File: config.mk
export PLATFORM = asap7
export DESIGN_NAME = serial_link_controller
export DESIGN_NICKNAME = d
export VERILOG_FILES = /design/src/rtl/serial_link_controller.sv
export SDC_FILE = /design/constraint.sdc
export NUM_CORES = 1
export LEC_CHECK = 0
export BUFFER_PORTS_ARGS = -buffer_cell BUFx3_ASAP7_75t_R
export CORE_MARGIN = 1.5
export CORE_UTILIZATION = 52
export CORNER = WC
export CTS_CLUSTER_SIZE = 8
export DETAILED_ROUTE_END_ITERATION = 8
export PLACE_DENSITY = 0.74
export SLEW_MARGIN = 15
export SYNTH_ARGS = -nofsm -noshare
export SYNTH_HDL_FRONTEND = slang
export SYNTH_SLANG_ARGS = --single-unit
File: constraint.sdc
# times in ps, capacitances in fF
create_clock -name clk -period 1000 [get_ports clk]
set_input_delay 0 -clock clk [delete_from_list [all_inputs] [get_ports clk]]
set_output_delay 0 -clock clk [all_outputs]
set_load 3 [all_outputs]
File: src/rtl/serial_link_controller.sv
// Sequencing controller for the serial bit-count link: arms the detector, gates the
// collector and transmitter, and checks transmitter completion against the collected length.
module serial_link_controller #(
    parameter int NT_WIDTH        = 8,
    parameter int SLACK           = 4,
    parameter int FRAME_CNT_WIDTH = 8
) (
    input  logic                       clk,
    input  logic                       rst,
    input  logic                       detected,
    input  logic                       collect_valid,
    input  logic [NT_WIDTH-1:0]        nt,
    input  logic                       tx_done,
    input  logic                       abort,
    output logic                       det_clear,
    output logic                       collect_en,
    output logic                       tx_en,
    output logic                       busy,
    output logic                       err,
    output logic [1:0]                 state,
    output logic [FRAME_CNT_WIDTH-1:0] frame_cnt
);

    typedef enum logic [1:0] {
        HUNT     = 2'b00,
        COLLECT  = 2'b01,
        TRANSMIT = 2'b10,
        ERROR    = 2'b11
    } state_t;

    localparam logic [NT_WIDTH:0] SLACK_W = (NT_WIDTH+1)'(SLACK);

    state_t                     state_q, state_d;
    logic                       det_clear_q, det_clear_d;
    logic                       collect_en_q, collect_en_d;
    logic                       tx_en_q, tx_en_d;
    logic                       busy_q, busy_d;
    logic                       err_q, err_d;
    logic [NT_WIDTH-1:0]        nt_q, nt_d;
    logic [NT_WIDTH:0]          tx_cnt_q, tx_cnt_d;
    logic [FRAME_CNT_WIDTH-1:0] frame_cnt_q, frame_cnt_d;
    logic [NT_WIDTH:0]          tx_limit;

    // Last TRANSMIT cycle index at which tx_done is still accepted.
    assign tx_limit = {1'b0, nt_q} + SLACK_W;

    always_comb begin
        state_d     = state_q;
        det_clear_d = 1'b0;
        err_d       = err_q;
        nt_d        = nt_q;
        tx_cnt_d    = tx_cnt_q;
        frame_cnt_d = frame_cnt_q;

        if (abort) begin
            state_d     = HUNT;
            det_clear_d = 1'b1;
            err_d       = 1'b0;
        end else begin
            unique case (state_q)
                HUNT: begin
                    if (detected) begin
                        state_d     = COLLECT;
                        det_clear_d = 1'b1;
                    end
                end
                COLLECT: begin
                    if (collect_valid) begin
                        nt_d     = nt;
                        tx_cnt_d = '0;
                        if (nt == '0) begin
                            state_d     = HUNT;
                            det_clear_d = 1'b1;
                        end else begin
                            state_d = TRANSMIT;
                        end
                    end
                end
                TRANSMIT: begin
                    tx_cnt_d = tx_cnt_q + 1'b1;
                    if (tx_done) begin
                        if (tx_cnt_q < {1'b0, nt_q}) begin
                            state_d     = ERROR;
                            err_d       = 1'b1;
                            det_clear_d = 1'b1;
                        end else begin
                            // Counter never passes tx_limit, so any later done is in-window.
                            state_d     = HUNT;
                            frame_cnt_d = frame_cnt_q + FRAME_CNT_WIDTH'(1);
                            det_clear_d = 1'b1;
                        end
                    end else if (tx_cnt_q == tx_limit) begin
                        state_d     = ERROR;
                        err_d       = 1'b1;
                        det_clear_d = 1'b1;
                    end
                end
                ERROR: begin
                    det_clear_d = 1'b1;
                end
                default: state_d = HUNT;
            endcase
        end

        collect_en_d = (state_d == COLLECT);
        tx_en_d      = (state_d == TRANSMIT);
        busy_d       = (state_d != HUNT);
    end

    always_ff @(posedge clk or negedge rst) begin
        if (!rst) begin
            state_q      <= HUNT;
            det_clear_q  <= 1'b0;
            collect_en_q <= 1'b0;
            tx_en_q      <= 1'b0;
            busy_q       <= 1'b0;
            err_q        <= 1'b0;
            nt_q         <= '0;
            tx_cnt_q     <= '0;
            frame_cnt_q  <= '0;
        end else begin
            state_q      <= state_d;
            det_clear_q  <= det_clear_d;
            collect_en_q <= collect_en_d;
            tx_en_q      <= tx_en_d;
            busy_q       <= busy_d;
            err_q        <= err_d;
            nt_q         <= nt_d;
            tx_cnt_q     <= tx_cnt_d;
            frame_cnt_q  <= frame_cnt_d;
        end
    end

    assign det_clear  = det_clear_q;
    assign collect_en = collect_en_q;
    assign tx_en      = tx_en_q;
    assign busy       = busy_q;
    assign err        = err_q;
    assign state      = state_q;
    assign frame_cnt  = frame_cnt_q;

endmodule

==> results of run 1 <==
state kept, by name (all words and copies together), names as in the netlist:
register,cells
tx_cnt_q,9
det_clear,1
busy,1
frame_cnt,8
state,2
tx_en,1
collect_en,1
nt_q,8
err,1
cells by family after synthesis:
kind of cell,after synthesis,synth area share (%)
flops,32,42.8
xor+xnor,16,9.20
simple gates,58,18.7
fa+ha+maj,2,0.925
compound gates,47,18.6
other cells,1,0.154
buf+inv,46,9.67
routing by layer:
metal  global-route usage (%)  share of wire, %  vias up  wire length (µm)
M7                          0                 0        -                 0
M6                          0                 0        0                 0
M5                       1.60               2.1        0                10
M4                       2.26               7.9       15                38
M3                       11.9                52       94               251
M2                       11.9                38     1104               185
M1                          -                 -      796                 -
area by class of cell:
cell class / instances / area (µm²) / share of cell area [%]
multi-input cells: 123 / 13.4 / 37.9
flip-flops and latches: 32 / 12.1 / 34.2
repair buffers: 60 / 4.87 / 13.7
well taps: 52 / 1.52 / 4.27
inverters: 31 / 1.40 / 3.95
tie cells: 32 / 1.40 / 3.95
clock buffers: 7 / 0.642 / 1.81
clock inverters: 1 / 0.0729 / 0.206
stage by stage:
step                instance area, µm²  util, %
floorplan                         29.7        -
global placement                  32.3     62.7
detailed placement                32.3     62.7
CTS                               35.2     68.2
global route                      35.5     68.8
finish                            35.5     68.8
power by group through the flow:
stage	registers, W	clock network [W]	logic, W
global route	0.0000438	0.0000194	0.0000521
global placement	0.0000437	0	0.0000453
CTS	0.0000432	0.0000185	0.0000494
detailed placement	0.0000439	0	0.0000456
floorplan	0.0000415	0	0.0000406
finish	0.0000432	0.0000180	0.0000496
path summary, 6_finish.rpt:
kind / start / endpoint / cells after the start
setup / recovery: tx_cnt_q[3] / tx_en / 7
max in group asynchronous: rst / nt_q[2] / 4
setup reg to reg: tx_cnt_q[3] / tx_en / 7
min in group asynchronous: rst / tx_cnt_q[1] / 4
hold reg to reg: frame_cnt[4] / frame_cnt[4] / 3
hold / removal: collect_valid / busy / 5
cells in the final DEF, fill, tap and decap left out, types with 2 or more instances in the layout:
cell type	Yosys	routed
XNOR2x2_ASAP7_75t_R	12	12
TIEHIx1_ASAP7_75t_R	1	32
OR3x1_ASAP7_75t_R	11	11
OR2x2_ASAP7_75t_R	5	5
AND2x2_ASAP7_75t_R	7	7
BUFx2_ASAP7_75t_R	10	36
BUFx4f_ASAP7_75t_R	0	2
AOI21x1_ASAP7_75t_R	3	3
AO221x1_ASAP7_75t_R	2	2
AND3x1_ASAP7_75t_R	5	5
DFFASRHQNx1_ASAP7_75t_R	32	32
AND4x1_ASAP7_75t_R	3	3
AO21x1_ASAP7_75t_R	15	15
NOR2x1_ASAP7_75t_R	12	12
OR5x1_ASAP7_75t_R	3	3
OA211x2_ASAP7_75t_R	16	16
XNOR2x1_ASAP7_75t_R	3	3
OAI21x1_ASAP7_75t_R	3	3
INVx1_ASAP7_75t_R	30	30
OA21x2_ASAP7_75t_R	5	5
MAJx2_ASAP7_75t_R	2	2
NAND2x1_ASAP7_75t_R	9	9
BUFx3_ASAP7_75t_R	2	28
worst max-delay path: cells and delay by family, from the launching register on:
kind            cells  cell delay (ps)
flops               1              125
simple gates        1               19
xor+xnor            2              105
compound gates      4              234
repair_timing:
action / CTS / global route
endpoints found under the hold margin: 53 / 1
hold buffers: 29 / 1
resized for setup: 0 / 0
==> results.rst, run 1 <==
.. list-table::
   :header-rows: 1

   * - Metric
     - Value
   * - Run status
     - completed
   * - Combinational cell fraction of total power
     - 44.8%
   * - CTS tree
     - built
   * - Setup violations, final
     - 0
   * - Starting density of the core
     - 55.0%
   * - X dimension of the die
     - 10.4 µm
   * - Cell type with the highest occurrence count on the critical path
     - OA211x2_ASAP7_75t_R
   * - Number of unique standard cell types used by synthesis
     - 31
   * - Final Skew
     - 7.52 ps
   * - Internal power of the cells
     - 0.0000710 W
   * - Std-Cell Core Area
     - 51.6 µm²
   * - Register-to-register setup slack
     - 489 ps
   * - Layout cell share with drive strength beyond 1
     - 41.6%
   * - Die H
     - 10.4 µm
   * - Crit path max-delay cell type
     - DFFASRHQNx1_ASAP7_75t_R
   * - Area added between synthesis and finish
     - 25.1%
   * - DRC
     - 0
   * - Post-route non-filler standard cell count
     - 338
   * - Num ports
     - 29
   * - First-pass detailed-route iteration total
     - 4
   * - Peak Freq
     - 1960 MHz
   * - Delay of the slowest critical-path stage
     - 125 ps
   * - Synthesis warning total
     - 1
   * - Number of global-route vias before repair
     - 1,862
   * - Tightest slew margin relative to the limit
     - 31.0%
   * - Hold WS
     - 5.24 ps
   * - Mapped cell area
     - 28.4 µm²
   * - Proportion of synthesized chip area in sequential cells
     - 42.8%
   * - First-pass GRT wire length
     - 816 µm
   * - Maximum ir drop on the vdd rail
     - 0.000636 V
   * - Post-DRT Antenna Nets
     - 0
   * - Area share of the largest cell type after synthesis
     - 42.8%
   * - Top cells by instance count after synthesis
     - DFFASRHQNx1_ASAP7_75t_R (32), INVx1_ASAP7_75t_R (30), OA211x2_ASAP7_75t_R (16), AO21x1_ASAP7_75t_R (15)
   * - Required time at the endpoint of the critical path
     - 1047 ps
   * - Crit path kind
     - flip-flop to flip-flop
   * - # H-tree levels
     - 2
   * - Max Root-Sink Buffers
     - 2
   * - Count of placed standard cells including taps
     - 298
   * - Worst-case setup slack after placement
     - 494 ps
   * - Portion of the clock cycle consumed by the worst path in the final layout
     - 51.1%
   * - Transition time of the tightest slew-check pin
     - 221 ps
   * - Total GRT Usage
     - 5.71%
   * - Post-route worst setup slack
     - 489 ps
   * - Total clock buffers created by CTS
     - 5
   * - Fillcell total
     - 281
   * - Max Cap Violations
     - 0
   * - Core Rows
     - 26
   * - Share of synthesized registers carrying an async set or reset
     - 100%
   * - Worst hold-check path type
     - input pin to flip-flop
   * - Floorplan die area
     - 108 µm²
   * - Largest fanout on the critical path
     - 6
   * - Reg clk slew, reported paths
     - 46 ps
   * - Vias post-DR
     - 2,009
   * - Clock Latency Late Sink
     - 75 ps
   * - Number of nets in the layout
     - 299
   * - Number of hold-slack violations in the final timing report
     - 0
   * - Average wire per standard cell
     - 1.43 µm
   * - Total of flip-flops plus latches after synthesis
     - 32
   * - Remaining global-route overflow
     - 0
   * - Cell at the root of the clock tree
     - BUFx2_ASAP7_75t_R
   * - Cells after synthesis
     - 202
   * - Cell with the most instances after synthesis
     - DFFASRHQNx1_ASAP7_75t_R
   * - Period minus WS final
     - 511 ps
   * - HPWL after detailed placement
     - 353 µm
   * - Top cell type by total area after synthesis
     - DFFASRHQNx1_ASAP7_75t_R
   * - Final setup TNS
     - 0 ps
   * - Leakage
     - 373 nW
   * - RSZ-0062 raised after global routing
     - false
   * - Power density over the cells
     - 3120 nW/µm²
   * - Detailed-route vias per instance
     - 5.94
   * - Signal arrival time at the worst endpoint
     - 558 ps
   * - Syn_area_per_cell
     - 0.140 µm²
   * - Ordered list of cells on the worst path
     - XNOR2x2, XNOR2x1, OA211x2, OA211x2, OA211x2, AO221x1, NOR2x2
   * - Worst setup SP type
     - flip-flop
   * - Clock power share
     - 16.3%
   * - Net Switching
     - 0.0000395 W
   * - Kind of end point of the critical path
     - flip-flop
   * - Largest net degree at the start of global routing
     - 33
   * - Gpl congestion
     - 0.516
   * - Detailed Route WL
     - 484 µm
   * - Number of antenna repair diodes
     - 0
   * - Post-synth top flop
     - DFFASRHQNx1_ASAP7_75t_R
   * - Final max-slew violation count
     - 0
   * - # port buffers
     - 28
   * - Clk sinks
     - 32
   * - Final Total Pwr
     - 0.000111 W
   * - Part of the total power dissipated in sequential elements
     - 38.9%
   * - Largest cells by area after synthesis
     - DFFASRHQNx1_ASAP7_75t_R (43%), XNOR2x2_ASAP7_75t_R (6.8%), OA211x2_ASAP7_75t_R (6.6%)
   * - Fraction of power spent switching nets
     - 35.6%
   * - Count of buffers added by post-CTS timing repair for setup
     - 0
   * - Initial drt markers
     - 30
No activity file was read; power rests on OpenSTA's default activity.
==> run 2: changes to the inputs <==
--- a/config.mk
+++ b/config.mk
@@ -11,7 +11,7 @@
 export CORNER = WC
 export CTS_CLUSTER_SIZE = 8
 export DETAILED_ROUTE_END_ITERATION = 8
-export PLACE_DENSITY = 0.74
+export PLACE_DENSITY = 0.77
 export SLEW_MARGIN = 15
 export SYNTH_ARGS = -nofsm -noshare
 export SYNTH_HDL_FRONTEND = slang
==> constraint.sdc (replaced) <==
# times in ps, capacitances in fF
create_clock -name clk -period 420 [get_ports clk]
set_input_delay 0 -clock clk [delete_from_list [all_inputs] [get_ports clk]]
set_output_delay 0 -clock clk [all_outputs]
set_load 3 [all_outputs]
==> run 2 against run 1 <==
  * The flow now finishes with violations (negative setup slack)
  * Fmax increased by 6.4%
  * Hold slack lost 0.97 ps
  * Global-route usage rose by 0.74 points
  * Design area grew 10%
  * Setup slack got worse by 550 ps
  * Non-clock buffer count rose by 40
  * Register-to-register slack got worse by 550 ps
  * Clock skew grew 1.7 ps
  * Combinational power rose to 2.9 times the previous value
  * Power grew to 2.7 times the previous value
  * Critical endpoint unchanged
  * Largest cell class unchanged
==> results.rst, run 2 (synthesis results as in run 1) <==
.. list-table::
   :header-rows: 1

   * - Metric
     - Value
   * - Run status
     - complete, but fails checks (was completed)
   * - Violations in the final reports
     - negative setup slack
   * - Portion of the clock cycle consumed by the worst path in the final layout
     - 114% (was 51.1%)
   * - Max Cap Violations
     - 0 (unchanged)
   * - Worst setup SP type
     - flip-flop (unchanged)
   * - Kind of end point of the critical path
     - flip-flop (unchanged)
   * - Cell at the root of the clock tree
     - BUFx2_ASAP7_75t_R (unchanged)
   * - Area added between synthesis and finish
     - 37.7% (was 25.1%)
   * - Most common library cell in the layout ignoring fill and taps
     - BUFx2_ASAP7_75t_R (unchanged)
   * - Combinational cell fraction of total power
     - 48.9% (was 44.8%)
   * - Number of antenna repair diodes
     - 0 (unchanged)
   * - Required time at the endpoint of the critical path
     - 471 ps (was 1047 ps)
   * - Internal power of the cells
     - 0.000195 W (was 0.0000710 W)
   * - Final Skew
     - 9.22 ps (was 7.52 ps)
   * - First-pass detailed-route iteration total
     - 4 (unchanged)
   * - Gpl congestion
     - 0.530 (was 0.516)
   * - Register containing the most flip-flops in the final layout
     - tx_cnt_q (unchanged)
   * - Signal arrival time at the worst endpoint
     - 531 ps (was 558 ps)
   * - Remaining global-route overflow
     - 0 (unchanged)
   * - Floorplan die area
     - 108 µm² (unchanged)
   * - X dimension of the die
     - 10.4 µm (unchanged)
   * - Net Switching
     - 0.000101 W (was 0.0000395 W)
   * - Starting density of the core
     - 55.0% (unchanged)
   * - Number of global-route vias before repair
     - 2,068 (was 1,862)
   * - Buffers and inverters on the worst path
     - 0 (unchanged)
   * - # H-tree levels
     - 2 (unchanged)
   * - Number of flip-flops under the largest register name
     - 9 (unchanged)
   * - RSZ-0062 raised after global routing
     - true (was false)
   * - Part of the total power dissipated in sequential elements
     - 32.6% (was 38.9%)
   * - Clock Latency Late Sink
     - 77 ps (was 75 ps)
   * - Core Rows
     - 26 (unchanged)
   * - Clock power share
     - 18.5% (was 16.3%)
   * - Period minus WS final
     - 481 ps (was 511 ps)
   * - Largest fanout on the critical path
     - 5 (was 6)
   * - DRC
     - 0 (unchanged)
   * - Total clock buffers created by CTS
     - 5 (unchanged)
   * - Final Total Pwr
     - 0.000296 W (was 0.000111 W)
   * - Final max-slew violation count
     - 0 (unchanged)
   * - Clk sinks
     - 32 (unchanged)
   * - Crit path max-delay cell type
     - DFFASRHQNx1_ASAP7_75t_R (unchanged)
   * - Delay of the slowest critical-path stage
     - 113 ps (was 125 ps)
   * - Largest net degree at the start of global routing
     - 33 (unchanged)
   * - Most frequent cells in the layout
     - BUFx2_ASAP7_75t_R (65), BUFx3_ASAP7_75t_R (39), DFFASRHQNx1_ASAP7_75t_R (32), TIEHIx1_ASAP7_75t_R (32), INVx1_ASAP7_75t_R (30) (was BUFx2_ASAP7_75t_R (36), DFFASRHQNx1_ASAP7_75t_R (32), TIEHIx1_ASAP7_75t_R (32), INVx1_ASAP7_75t_R (30), BUFx3_ASAP7_75t_R (28))
   * - Ordered list of cells on the worst path
     - XNOR2x2, XNOR2x1, OA211x2, OA211x2, OA211x2, AO221x1, NOR2x2 (unchanged)
   * - HPWL after detailed placement
     - 387 µm (was 353 µm)
   * - Fraction of power spent switching nets
     - 34.0% (was 35.6%)
   * - Layout cell share with drive strength beyond 1
     - 49.7% (was 41.6%)
   * - Tightest slew margin relative to the limit
     - 35.6% (was 31.0%)
   * - Detailed Route WL
     - 545 µm (was 484 µm)
   * - Cell type with the highest occurrence count on the critical path
     - OA211x2_ASAP7_75t_R (unchanged)
   * - Transition time of the tightest slew-check pin
     - 206 ps (was 221 ps)
   * - Detailed-route vias per instance
     - 5.90 (was 5.94)
   * - Leakage
     - 441 nW (was 373 nW)
   * - CP top delay family
     - compound AO/OA/AOI/OAI gates (unchanged)
   * - # port buffers
     - 28 (unchanged)
   * - Worst hold-check path type
     - input pin to flip-flop (unchanged)
   * - Reg clk slew, reported paths
     - 48 ps (was 46 ps)
   * - Post-DRT Antenna Nets
     - 0 (unchanged)
   * - Max Root-Sink Buffers
     - 2 (unchanged)
   * - Crit path kind
     - flip-flop to flip-flop (unchanged)
   * - Post-route worst setup slack
     - -60.8 ps (was 489 ps)
   * - Number of nets in the layout
     - 339 (was 299)
   * - Num ports
     - 29 (unchanged)
   * - Peak Freq
     - 2080 MHz (was 1960 MHz)
   * - Maximum ir drop on the vdd rail
     - 0.00202 V (was 0.000636 V)
   * - Die H
     - 10.4 µm (unchanged)
   * - Total GRT Usage
     - 6.45% (was 5.71%)
   * - Register-to-register setup slack
     - -61 ps (was 489 ps)
   * - First-pass GRT wire length
     - 920 µm (was 816 µm)
   * - Hold WS
     - 4.28 ps (was 5.24 ps)
   * - Final setup TNS
     - -638 ps (was 0 ps)
   * - Setup violations, final
     - 17 (was 0)
   * - Power density over the cells
     - 7570 nW/µm² (was 3120 nW/µm²)
   * - Vias post-DR
     - 2,230 (was 2,009)
   * - Number of hold-slack violations in the final timing report
     - 0 (unchanged)
   * - CTS tree
     - built (unchanged)
   * - Std-Cell Core Area
     - 51.6 µm² (unchanged)
   * - Average wire per standard cell
     - 1.44 µm (was 1.43 µm)
   * - Initial drt markers
     - 32 (was 30)
[run 2: cell type report]
type	instances	area [µm²]
multi-input cells	123	13.7
flip-flops and latches	32	12.1
repair buffers	100	7.90
tie cells	32	1.40
inverters	31	1.40
fillers	245	12.5
clock buffers	8	0.948
well taps	52	1.52
[run 2: routing by layer]
layer  routed length (µm)  GRT usage (%)
M4                     42           2.00
M2                    199           13.3
M7                      0              0
M6                      0              0
M3                    287           13.9
M5                     15           1.91
[run 2: power groups by stage]
stage / Combinational (W) / Clock, W / Sequential (W)
floorplan: 0.0000969 / 0 / 0.0000987
global placement: 0.000132 / 0 / 0.0000984
detailed placement: 0.000133 / 0 / 0.0000987
CTS: 0.000143 / 0.0000553 / 0.0000963
global route: 0.000151 / 0.0000576 / 0.0000979
finish: 0.000145 / 0.0000547 / 0.0000964
[run 2: repair_timing]
| item | in CTS | in global routing |
|---|---|---|
| endpoints found under the setup margin | 17 | 20 |
| resized for setup | 6 | 2 |
| endpoints found under the hold margin | 54 | 0 |
| hold buffers | 30 | 0 |
| setup buffers | 5 | 1 |
| pin swaps | 8 | 6 |
[run 2: worst reg2reg max path: stages, from the launching register on]
cell and delay, ps:
DFFASRHQNx1_ASAP7_75t_R 113, XNOR2x2_ASAP7_75t_R 68, XNOR2x1_ASAP7_75t_R 31, OA211x2_ASAP7_75t_R 55, OA211x2_ASAP7_75t_R 53, OA211x2_ASAP7_75t_R 58, AO221x1_ASAP7_75t_R 60, NOR2x2_ASAP7_75t_R 18
[run 2: path summary, 6_finish.rpt]
path / end / start / cells past startpoint
max in group asynchronous: tx_cnt_q[6] / rst / 4
setup / recovery: tx_en / nt_q[3] / 7
hold / removal: busy / detected / 5
min in group asynchronous: nt_q[1] / rst / 4
hold reg to reg: tx_cnt_q[0] / tx_cnt_q[0] / 2
setup reg to reg: tx_en / nt_q[3] / 7
[run 2: metrics by stage]
step                      instance area [µm²]  utilization (%)  worst slack (ps)  instances
after global routing                     39.0             75.7             -71.3        378
after CTS                                38.9             75.5             -58.7        377
after global placement                   35.2             68.2             -60.2        334
after floorplan                          29.9                -             -72.7        233
final                                    39.0             75.7             -60.8        378
after detailed placement                 35.2             68.2             -64.6        334
==> run 3: changes to the inputs <==
--- a/config.mk
+++ b/config.mk
@@ -9,6 +9,7 @@
 export CORE_MARGIN = 1.5
 export CORE_UTILIZATION = 52
 export CORNER = WC
+export CTS_BUF_LIST = BUFx4_ASAP7_75t_R BUFx8_ASAP7_75t_R
 export CTS_CLUSTER_SIZE = 8
 export DETAILED_ROUTE_END_ITERATION = 8
 export PLACE_DENSITY = 0.77
==> run 3 against run 2 <==
  * The flow still finishes with violations (negative setup slack)
  * Via count is 2.6% lower
  * Clock power shrank 12%
  * Power is 0.20% lower
  * Critical path depth unchanged
  * Design area down 0.26%
  * Critical endpoint unchanged
  * Largest cell class unchanged
==> results.rst, run 3 (synthesis results as in run 1) <==
.. list-table::
   :header-rows: 1

   * - Metric
     - Value
   * - Final cell utilization of the core
     - 75.5% (was 75.7%)
   * - Post-DRT Antenna Nets
     - 0 (unchanged)
   * - Floorplan die area
     - 108 µm² (unchanged)
   * - Clk sinks
     - 32 (unchanged)
   * - Final Skew
     - 6.34 ps (was 9.22 ps)
   * - Leakage
     - 439 nW (was 441 nW)
   * - Count of placed standard cells including taps
     - 334 (unchanged)
   * - Required time at the endpoint of the critical path
     - 473 ps (was 471 ps)
   * - Core Rows
     - 26 (unchanged)
   * - Portion of the clock cycle consumed by the worst path in the final layout
     - 114% (about the same)
   * - Period minus WS final
     - 480 ps (was 481 ps)
   * - Maximum ir drop on the vdd rail
     - 0.00180 V (was 0.00202 V)
   * - Cell at the root of the clock tree
     - BUFx4_ASAP7_75t_R (was BUFx2_ASAP7_75t_R)
   * - Die H
     - 10.4 µm (unchanged)
   * - # H-tree levels
     - 2 (unchanged)
   * - Num ports
     - 29 (unchanged)
   * - Register containing the most flip-flops in the final layout
     - tx_cnt_q (unchanged)
   * - Vias post-DR
     - 2,171 (was 2,230)
   * - Post-route design area
     - 38.9 µm² (was 39.0 µm²)
   * - Most common library cell in the layout ignoring fill and taps
     - BUFx2_ASAP7_75t_R (unchanged)
   * - Detailed Route WL
     - 563 µm (was 545 µm)
   * - Power density over the cells
     - 7580 nW/µm² (was 7570 nW/µm²)
   * - Initial drt markers
     - 53 (was 32)
   * - Placement Cell Area
     - 35.2 µm² (unchanged)
   * - Reg clk slew, reported paths
     - 31 ps (was 48 ps)
   * - M2 Wirelength
     - 203 µm (was 199 µm)
   * - Std-Cell Core Area
     - 51.6 µm² (unchanged)
   * - Hold wc startpoint
     - abort (was detected)
   * - Total clock buffers created by CTS
     - 5 (unchanged)
   * - Max Cap Violations
     - 0 (unchanged)
   * - First-pass detailed-route iteration total
     - 4 (unchanged)
   * - Fillcell total
     - 256 (was 245)
   * - Signal arrival time at the worst endpoint
     - 533 ps (was 531 ps)
   * - Number of antenna repair diodes
     - 0 (unchanged)
   * - Hold WS
     - 2.13 ps (was 4.28 ps)
   * - Setup violations, final
     - 17 (unchanged)
   * - Number of hold-slack violations in the final timing report
     - 0 (unchanged)
   * - Average wire per standard cell
     - 1.49 µm (was 1.44 µm)
   * - Tightest slew margin relative to the limit
     - 35.5% (was 35.6%)
   * - Worst hold-check path type
     - input pin to flip-flop (unchanged)
   * - Number of global-route vias before repair
     - 2,079 (was 2,068)
   * - # port buffers
     - 28 (unchanged)
   * - X dimension of the die
     - 10.4 µm (unchanged)
   * - Post-route non-filler standard cell count
     - 378 (unchanged)
   * - DRC
     - 0 (unchanged)
   * - Starting density of the core
     - 55.0% (unchanged)
   * - Peak Freq
     - 2080 MHz (about the same)
   * - Final max-slew violation count
     - 0 (unchanged)
   * - Post-route worst setup slack
     - -60.5 ps (was -60.8 ps)
   * - Crit path kind
     - flip-flop to flip-flop (unchanged)
   * - Violations in the final reports
     - negative setup slack (unchanged)
   * - Total GRT Usage
     - 6.72% (was 6.45%)
   * - Largest net degree at the start of global routing
     - 33 (unchanged)
   * - Transition time of the tightest slew-check pin
     - 206 ps (about the same)
   * - Detailed-route vias per instance
     - 5.74 (was 5.90)
   * - CTS tree
     - built (unchanged)
   * - Gpl congestion
     - 0.530 (unchanged)
   * - RSZ-0062 raised after global routing
     - true (unchanged)
   * - Run status
     - complete, but fails checks (unchanged)
   * - Number of nets in the layout
     - 339 (unchanged)
   * - M3 Wirelength
     - 296 µm (was 287 µm)
   * - Worst flop-to-flop path startpoint
     - nt_q[3] (unchanged)
   * - Detailed-routed wire length on M4
     - 38 µm (was 42 µm)
   * - Remaining global-route overflow
     - 0 (unchanged)
   * - Largest fanout on the critical path
     - 5 (unchanged)
   * - Most frequent cells in the layout
     - BUFx2_ASAP7_75t_R (61), BUFx3_ASAP7_75t_R (37), DFFASRHQNx1_ASAP7_75t_R (32), TIEHIx1_ASAP7_75t_R (32), INVx1_ASAP7_75t_R (30) (was BUFx2_ASAP7_75t_R (65), BUFx3_ASAP7_75t_R (39), DFFASRHQNx1_ASAP7_75t_R (32), TIEHIx1_ASAP7_75t_R (32), INVx1_ASAP7_75t_R (30))
   * - Max Root-Sink Buffers
     - 2 (unchanged)
   * - Clock Latency Late Sink
     - 80 ps (was 77 ps)
   * - Area added between synthesis and finish
     - 37.3% (was 37.7%)
   * - First element of the critical path
     - nt_q[3] (unchanged)
   * - First-pass GRT wire length
     - 943 µm (was 920 µm)
   * - HPWL after detailed placement
     - 387 µm (unchanged)
   * - Final Total Pwr
     - 0.000295 W (was 0.000296 W)
   * - Kind of end point of the critical path
     - flip-flop (unchanged)
   * - Layout cell share with drive strength beyond 1
     - 49.7% (unchanged)
   * - Number of flip-flops under the largest register name
     - 9 (unchanged)
   * - Worst setup SP type
     - flip-flop (unchanged)
run 3: changes by cell type in the layout (fill, tap and decap cells not counted):
cell                previous run  this run
BUFx2_ASAP7_75t_R             65        61
INVx2_ASAP7_75t_R              0         2
BUFx4_ASAP7_75t_R              0         5
BUFx10_ASAP7_75t_R             2         0
BUFx6f_ASAP7_75t_R             0         1
BUFx3_ASAP7_75t_R             39        37
run 3: path summary, 6_finish.rpt:
check	endpoint	slack (ps)	cells past startpoint
worst max register to register	tx_en	-60	7
worst min register to register	tx_cnt_q[0]	109	2
worst max-delay path	tx_en	-60	7
min in group asynchronous	nt_q[1]	22	4
worst min-delay path	det_clear	2	3
max in group asynchronous	tx_cnt_q[6]	344	4
run 3: through the flow:
stage	worst slack, ps	TNS (ps)
3_5_place_dp	-64.6	-567
3_3_place_gp	-60.2	-537
4_1_cts	-56.1	-524
5_1_grt	-72.6	-800
6_report	-60.5	-645
2_1_floorplan	-72.7	-770
run 3: worst max-delay path, cell delays in order, from the launching register on:
cell                     delay, ps
DFFASRHQNx1_ASAP7_75t_R        110
XNOR2x2_ASAP7_75t_R             69
XNOR2x1_ASAP7_75t_R             30
OA211x2_ASAP7_75t_R             54
OA211x2_ASAP7_75t_R             53
OA211x2_ASAP7_75t_R             58
AO221x1_ASAP7_75t_R             60
NOR2x2_ASAP7_75t_R              18
run 3: layout make-up:
cell class,count,area (µm²),share of cell area (%)
tie,32,1.40,3.59
sequential,32,12.1,31.1
tap,52,1.52,3.89
clock inverter,2,0.117,0.300
inverter,31,1.40,3.59
clock buffer,6,0.685,1.76
timing repair buffer,100,7.95,20.4
multi-input combinational,123,13.7,35.3
run 3: layer usage:
metal	vias to the layer above	GRT usage [%]	part of all wire, %
M7	-	0	0
M6	0	0	0
M5	0	2.98	4.3
M4	29	2.07	6.7
M3	107	14.3	53
M2	1159	13.1	36
M1	876	-	-
run 3: repair_timing:
action                                 CTS  global route
gates resized for setup                  6             2
endpoints found under the hold margin   53             0
setup endpoints to repair               17            25
hold buffers                            30             0
pin swaps                                7             4
setup buffers                            5             1
gates cloned                             0             0
run 3: report_power, final:
part	switching (W)	internal [W]
sequential	0.0000147	0.0000826
combinational	0.0000648	0.0000845
clock	0.0000241	0.0000240
total	0.000104	0.000191
